`src/rtl/tea_pkg.sv`:
```
// Shared constants and FSM encoding for the TEA round controller.
package tea_pkg;

    localparam logic [31:0] DELTA_DEFAULT = 32'h9E3779B9;
    localparam logic [31:0] DEC_SUM_INIT  = 32'hC6EF3720;
    localparam int unsigned NUM_ROUNDS    = 32;

    typedef enum logic [1:0] {
        ST_IDLE = 2'd0,
        ST_RUN  = 2'd1,
        ST_DONE = 2'd2
    } state_t;

endpackage

```
`src/rtl/mod33next.sv`:
```
// Next-state logic for a 6-bit counter cycling 0..32 and wrapping back to 0.
module mod33next
    import tea_pkg::*;
(
    input  logic [5:0] cur,
    output logic [5:0] nxt
);

    // wrap after the terminal value NUM_ROUNDS
    always_comb begin
        nxt = 6'd0;
        if (cur >= 6'(NUM_ROUNDS)) begin
            nxt = 6'd0;
        end else begin
            nxt = cur + 6'd1;
        end
    end

endmodule

```
`src/rtl/tea_round_ctrl.sv`:
```
// TEA round sequencer: steps a round index and key-schedule sum through 32 rounds
// for encrypt or decrypt, with abort and a one-cycle completion pulse.
module tea_round_ctrl
    import tea_pkg::*;
#(
    parameter logic [31:0] DELTA = DELTA_DEFAULT
) (
    input  logic        clk,
    input  logic        rst_n,
    input  logic        start,
    input  logic        decrypt,
    input  logic        abort,
    output logic        load,
    output logic        busy,
    output logic        round_en,
    output logic [5:0]  round,
    output logic [31:0] sum,
    output logic        done
);

    // decrypt starts from DELTA*32 and walks the schedule backwards
    localparam logic [31:0] DEC_INIT = (DELTA == DELTA_DEFAULT) ? DEC_SUM_INIT
                                                                : 32'(DELTA * NUM_ROUNDS);

    state_t      state_r;
    logic [5:0]  round_r;
    logic [5:0]  round_nxt_s;
    logic [31:0] sum_r;
    logic        mode_r;
    logic        busy_r;
    logic        round_en_r;
    logic        done_r;
    logic        load_s;

    mod33next u_mod33next (
        .cur (round_r),
        .nxt (round_nxt_s)
    );

    // start acceptance; abort wins and reset masks it immediately
    always_comb begin
        load_s = 1'b0;
        if (rst_n && (state_r == ST_IDLE) && start && !abort) begin
            load_s = 1'b1;
        end else begin
            load_s = 1'b0;
        end
    end

    // controller FSM with registered round, sum and status outputs
    always_ff @(posedge clk or negedge rst_n) begin
        if (!rst_n) begin
            state_r    <= ST_IDLE;
            round_r    <= 6'd0;
            sum_r      <= 32'd0;
            mode_r     <= 1'b0;
            busy_r     <= 1'b0;
            round_en_r <= 1'b0;
            done_r     <= 1'b0;
        end else begin
            case (state_r)
                ST_IDLE: begin
                    if (load_s) begin
                        state_r    <= ST_RUN;
                        round_r    <= 6'd0;
                        sum_r      <= decrypt ? DEC_INIT : DELTA;
                        mode_r     <= decrypt;
                        busy_r     <= 1'b1;
                        round_en_r <= 1'b1;
                        done_r     <= 1'b0;
                    end else begin
                        round_r    <= 6'd0;
                        sum_r      <= 32'd0;
                        busy_r     <= 1'b0;
                        round_en_r <= 1'b0;
                        done_r     <= 1'b0;
                    end
                end
                ST_RUN: begin
                    if (abort) begin
                        state_r    <= ST_IDLE;
                        round_r    <= 6'd0;
                        sum_r      <= 32'd0;
                        busy_r     <= 1'b0;
                        round_en_r <= 1'b0;
                        done_r     <= 1'b0;
                    end else begin
                        round_r <= round_nxt_s;
                        sum_r   <= mode_r ? (sum_r - DELTA) : (sum_r + DELTA);
                        if (round_nxt_s[5]) begin
                            state_r    <= ST_DONE;
                            round_en_r <= 1'b0;
                            done_r     <= 1'b1;
                        end else begin
                            state_r    <= ST_RUN;
                            round_en_r <= 1'b1;
                            done_r     <= 1'b0;
                        end
                    end
                end
                ST_DONE: begin
                    state_r    <= ST_IDLE;
                    round_r    <= 6'd0;
                    sum_r      <= 32'd0;
                    busy_r     <= 1'b0;
                    round_en_r <= 1'b0;
                    done_r     <= 1'b0;
                end
                default: begin
                    state_r    <= ST_IDLE;
                    round_r    <= 6'd0;
                    sum_r      <= 32'd0;
                    busy_r     <= 1'b0;
                    round_en_r <= 1'b0;
                    done_r     <= 1'b0;
                end
            endcase
        end
    end

    assign load     = load_s;
    assign busy     = busy_r;
    assign round_en = round_en_r;
    assign round    = round_r;
    assign sum      = sum_r;
    assign done     = done_r;

endmodule

```
`config.mk`:
```
export PLATFORM = ihp-sg13g2
export DESIGN_NAME = tea_round_ctrl
export DESIGN_NICKNAME = d
export VERILOG_FILES = /design/src/rtl/tea_pkg.sv /design/src/rtl/mod33next.sv /design/src/rtl/tea_round_ctrl.sv
export SDC_FILE = /design/constraint.sdc
export NUM_CORES = 1
export LEC_CHECK = 0
export BUFFER_PORTS_ARGS = -buffer_cell sg13g2_buf_2
export CORE_MARGIN = 18
export CORE_UTILIZATION = 50
export CTS_CLUSTER_DIAMETER = 40
export DETAILED_ROUTE_END_ITERATION = 16
export PLACE_DENSITY_LB_ADDON = 0.12
export SLEW_MARGIN = 20
export SYNTH_ARGS = -nofsm -noshare
export SYNTH_HDL_FRONTEND = slang
export SYNTH_SLANG_ARGS = --single-unit
```
`constraint.sdc`:
```
create_clock -name clk -period 4.4 [get_ports clk]
set_input_delay 0.66 -clock clk [delete_from_list [all_inputs] [get_ports clk]]
set_output_delay 0.66 -clock clk [all_outputs]
set_load 0.01 [all_outputs]
```
==> results of run 1 <==
metrics by stage:
| stage | area, um2 | power [uW] | utilization [%] | hold slack (ps) |
|---|---|---|---|---|
| final | 6420 | 1020 | 52.8 | 305 |
| after CTS | 6420 | 1030 | 52.8 | 310 |
| after floorplan | 6200 | 814 | - | 309 |
| after global placement | 6260 | 848 | 51.5 | 288 |
| after detailed placement | 6260 | 852 | 51.5 | 296 |
| after global routing | 6420 | 1080 | 52.8 | 336 |
cell type report:
| type | count | share of cell area (%) |
|---|---|---|
| clock buffers | 9 | 2.04 |
| clock inverters | 5 | 0.424 |
| inverters | 12 | 1.07 |
| multi-input cells | 334 | 52.7 |
| flip-flops and latches | 43 | 32.8 |
| repair buffers | 85 | 10.9 |
routing by layer:
layer | track usage, % | vias up | routed length (um)
Metal1 | - | 1623 | -
Metal2 | 20.2 | 1412 | 6110
Metal3 | 13.1 | 80 | 5650
Metal4 | 0.0643 | 0 | 568
Metal5 | 0 | - | 0
flip-flops by register name, indices dropped and copies added (netlist names):
register and flops:
sum 32, round_en 1, state_r 2, done 1, busy 1, mode_r 1
round 5
Yosys cell counts:
cell	count
nor2b_1	9
a21oi_1	20
nor3_1	19
and4_1	2
buf_4	3
or4_1	3
mux2_1	3
buf_8	15
inv_2	2
nand3b_1	3
inv_1	10
o21ai_1	47
or2_2	1
nand2_2	2
buf_16	1
nand4_1	13
dfrbpq_1	43
nand2b_1	10
nor4_1	5
a21o_1	7
a22oi_1	10
or3_1	5
mux2_2	3
nor2_2	1
buf_2	2
nand2_1	40
a221oi_1	8
buf_1	24
xnor2_1	27
nor2b_2	1
nand3_1	19
and2_1	14
and3_1	8
nor3_2	1
xor2_1	10
or2_1	12
nor2_1	31
worst paths after layout:
check,end,depth (start not counted)
worst max-delay path,sum[30],11
worst min-delay path,round[0],1
worst max register to register,sum[30],11
worst min register to register,round[0],1
max in group asynchronous,sum[10],5
min in group asynchronous,round_en,2
cells in the final DEF (no fill, tap or decap), types with 15 or more instances in the layout:
cell      Yosys  layout
o21ai_1      47      47
nand3_1      19      19
a21oi_1      20      20
buf_1        24      39
dfrbpq_1     43      43
buf_2         2      46
nor3_1       19      19
xnor2_1      27      27
nand2_1      40      40
nor2_1       31      31
inv_1        10      15
power groups by stage:
stage / Sequential [uW] / Combinational (uW) / Clock [uW]
after global placement: 592 / 256 / 0
after CTS: 585 / 262 / 181
after detailed placement: 592 / 260 / 0
after floorplan: 586 / 229 / 0
final: 585 / 262 / 175
after global routing: 588 / 293 / 198
worst max-delay path, cell delays in order (launching register included):
cell and delay (ps):
dfrbpq_1 240, buf_1 170, buf_1 190, buf_1 210, nor2b_1 170, or2_2 110, nand3_1 230, nand3_1 220
a21oi_1 130, o21ai_1 250, mux2_2 240, nand4_1 40
logic make-up (layout without fill, tap and decap cells):
| logic type | Yosys count | count (layout) | share of synthesized area, % |
|---|---|---|---|
| DFF | 43 | 43 | 34.0 |
| buffers and inverters | 57 | 111 | 11.4 |
| AOI/OAI and AO/OA | 92 | 92 | 14.9 |
| muxes | 6 | 6 | 1.84 |
| xor gates and xnor gates | 37 | 37 | 8.67 |
| and+or+nand+nor | 199 | 199 | 29.3 |
==> run summary, run 1 <==
RSZ-0062 raised after global routing - false
Status - completed
Placed cell count - 474
Setup crit start - mode_r
Core area - 0.0122 mm2
Worst hold start - round[0]
Comb power frac - 25.6%
Iteration-0 DRC Markers - 223
P_int - 753 uW
DRT Wirelength - 12300 um
Post_cts resized - 0
CP endpoint kind - register
Die Y - 147 um
Fill count - 756
Drt drc - 0
RePlAce Congestion - 0.495
Syn_nets - 439
Min Tclk post-route - 2330 ps
CP Data Arrival Time - 2440 ps
Clock Latency Late Sink - 230 ps
Mean Syn Cell Area - 14.3 um2
Max_cap viols - 0
VDD IR-drop max - 0.00228 V
Synth top area share - 34.0%
Worst Setup Path Type - register to register
Bufs on Longest Clock Path - 2
Setup_tns - 0 ps
Pleak - 0.377 uW
H-tree Lvls - 3
Setup Fix Bufs, Post-CTS - 0
Register area - 0.00211 mm2
Seq cells post-synth - 43
Class of the worst hold path - register to register
N_taps - 0
Setup slack at placement - 2170 ps
Pre-antenna DRT Iters - 4
Largest net degree at the start of global routing - 9
Std-Cell Rows - 29
Synth warn - 1
N_diodes - 0
Synth area leaders - dfrbpq_1, o21ai_1, xnor2_1
Layout Nets - 490
Count of non-filler cells in the finished layout - 488
Initial antenna violation count - 0
Critical Path RT - 4510 ps
Via count - 3115
Die width - 147 um
Number of port buffers - 46
Power density over cell area - 159 mW/mm2
Reg2Reg Setup Slack - 2070 ps
Max Transition Viols Final - 0
Boundary pin count - 47
CP max FO - 8
Vias in the first global route - 3179
Max-fanout violation count - 0
Worst slew margin - 84.4%
First-pass GRT wire length - 20100 um
Sw Ratio - 26.4%
Cts bufs inserted - 9
Final ANT Viol Nets - 0
WL/cell - 25.3 um
Total global routing overflow - 0
Reg power frac - 57.3%
Fin. Hold Viols - 0
Hold-fix buffers, CTS - 0
Crit share post-route - 52.9%
Top cell type by total area after synthesis - dfrbpq_1
Max Freq - 430 MHz
Die area - 0.0217 mm2
CTS tree - built
Switch Pwr - 269 uW
Cell count after synthesis - 434
Sequential fraction of the synthesis area - 34.0%
Cell Area, Synth - 0.00620 mm2
Critical Path Start Type - register
Layout cell share with drive strength beyond 1 - 13.5%
Multi-input gate area - 0.00339 mm2
Layout Skew - 4.66 ps
Reg clk slew, reported paths - 50 ps
Clock share of power - 17.1%
DP Wirelength - 9590 um
Root buf cell - buf_4
Initial cell density of the core - 51.0%
Clock Sink Count - 43
Total GRT Usage - 8.12%
P&R area growth vs syn - 3.60%
FF-to-FF Start - mode_r
Post-synth cell types - 37
Vias/cell - 6.38
Worst setup margin - 2070 ps
# setup viols final - 0
Worst slew pin tran - 392 ps
Power figures use the tool's default switching activity.
==> run 2: changes to the inputs <==
Settings changed: ABC_AREA set to 1.
Clock period 4.4 ns to 2 ns, I/O delays scaled along.
==> run summary, run 2 <==
Critical Path Start Type - register
Setup slack at placement - -908 ps
Reg2Reg Setup Slack - -1170 ps
Worst slew pin tran - 302 ps
Fin. Hold Viols - 0
H-tree Lvls - 3
# setup viols final - 20
Commonest cells after routing, fill and taps aside - buf_1, o21ai_1, buf_2
FF-to-FF Start - mode_r
Failing checks - setup timing
Cell Area, Synth - 0.00477 mm2
Number of port buffers - 46
Vias/cell - 5.51
Vias in the first global route - 3233
Core area - 0.00921 mm2
Reg clk slew, reported paths - 50 ps
Total global routing overflow - 0
Class of the worst hold path - input port to asynchronous set/reset pin
CP max stage cell - dfrbpq_2
VDD IR-drop max - 0.00670 V
Pre-antenna DRT Iters - 4
Worst setup margin - -1170 ps
Min Tclk post-route - 3170 ps
Synth area leaders - dfrbpq_1, o21ai_1, nand2_1
Root buf cell - buf_4
Top cell type by total area after synthesis - dfrbpq_1
Top-count cell post-synth - o21ai_1
Setup crit start - mode_r
CP peak stage delay - 210 ps
Clock Sink Count - 43
CTS tree - built
Largest net degree at the start of global routing - 9
First-pass GRT wire length - 20400 um
CP max FO - 3
Most common cell after layout, fill and taps aside - buf_1
Pleak - 0.207 uW
Synth warn - 1
Std-Cell Rows - 25
Synth Flop Type - dfrbpq_1
Layout Skew - 6.22 ps
N_diodes - 0
Die width - 134 um
Sequential fraction of the synthesis area - 44.1%
Post-synth cell types - 25
Worst Setup Path Type - register to register
RSZ-0062 raised after global routing - true
Worst reg-to-reg path cell count - 29
Hold-fix buffers, CTS - 0
Placed cell count - 470
P&R area growth vs syn - 36.6%
Max Freq - 315 MHz
Status - finished, violations left
Critical Path RT - 2100 ps
Syn_nets - 344
Total GRT Usage - 10.3%
Die area - 0.0179 mm2
Layout cell share with drive strength beyond 1 - 17.4%
End of the critical path - sum[31]
CP endpoint kind - register
CP Data Arrival Time - 3270 ps
Setup_tns - -12770 ps
Initial antenna violation count - 0
DRT Wirelength - 11700 um
Cts bufs inserted - 9
Die Y - 134 um
Power density over cell area - 385 mW/mm2
Max_cap viols - 0
Crit share post-route - 158%
Crit path top cell by count - nand2_2
Final Util - 70.8%
DP Wirelength - 7780 um
Seq cells post-synth - 43
Via count - 3003
Max-fanout violation count - 0
Layout Nets - 547
Cell count after synthesis - 339
WL/cell - 21.5 um
Final ANT Viol Nets - 0
Max reg flops - 32
Worst slew margin - 87.9%
Max Transition Viols Final - 0
Bufs on Longest Clock Path - 2
Synth top area share - 44.1%
Post-synth top cells - o21ai_1, nand2_1, dfrbpq_1, inv_1, nor2_1
Drt drc - 0
Initial cell density of the core - 51.8%
Boundary pin count - 47
Count of non-filler cells in the finished layout - 545
Iteration-0 DRC Markers - 235
Clock Latency Late Sink - 230 ps
Critical R2R Capture - sum[31]
N_taps - 0
Mean Syn Cell Area - 14.1 um2
RePlAce Congestion - 0.491
run 2: kinds of logic after synthesis:
kind of cell	synth area share, %
flops	44.1
compound gates	16.1
xor+xnor	10.6
buf+inv	5.97
simple gates	23.2
run 2: repair_timing:
action / CTS / global route
resized for setup: 7 / 25
endpoints found under the setup margin: 17 / 22
setup buffers: 117 / 13
pin swaps: 11 / 20
run 2: worst min path at each step:
stage	to	slack [ps]
2_1_floorplan	round[0]	290
3_3_place_gp	round[0]	270
3_5_place_dp	round[0]	280
4_1_cts	round[0]	250
5_1_grt	round[0]	240
6_report	round[0]	270
run 2: layout make-up:
| class | instances | area, um2 |
|---|---|---|
| Fill cell | 458 | 2690 |
| Clock inverter | 5 | 27.2 |
| Sequential cell | 43 | 2110 |
| Clock buffer | 9 | 131 |
| Timing Repair Buffer | 203 | 1630 |
| Inverter | 32 | 176 |
| Multi-Input combinational cell | 253 | 2440 |
run 2: metal layers:
metal / GRT usage, % / vias to the layer above / wire [um]
Metal4: 1.56 / 0 / 846
Metal5: 0 / - / 0
Metal3: 13.9 / 118 / 4810
Metal1: - / 1562 / -
Metal2: 27.4 / 1323 / 6040
run 2: worst max-delay path, delay by kind of cell, from the launching register on:
kind | cells | cell delay, ps
buf+inv | 2 | 130
flops | 1 | 210
xor+xnor | 1 | 130
compound gates | 9 | 1260
simple gates | 17 | 1320
run 2: report_power, final:
| part | internal, uW | switching (uW) | total, uW |
|---|---|---|---|
| Sequential | 1240 | 39.7 | 1280 |
| Combinational | 386 | 468 | 854 |
| Clock | 173 | 204 | 377 |
run 2: per-stage QoR:
| step | instance area [um2] | hold slack, ps | total power [uW] |
|---|---|---|---|
| CTS | 6800 | 252 | 2510 |
| finish | 6520 | 269 | 2510 |
| floorplan | 4780 | 288 | 1710 |
| global route | 6520 | 235 | 2670 |
| detailed placement | 5790 | 283 | 1960 |
| global placement | 5790 | 273 | 1940 |
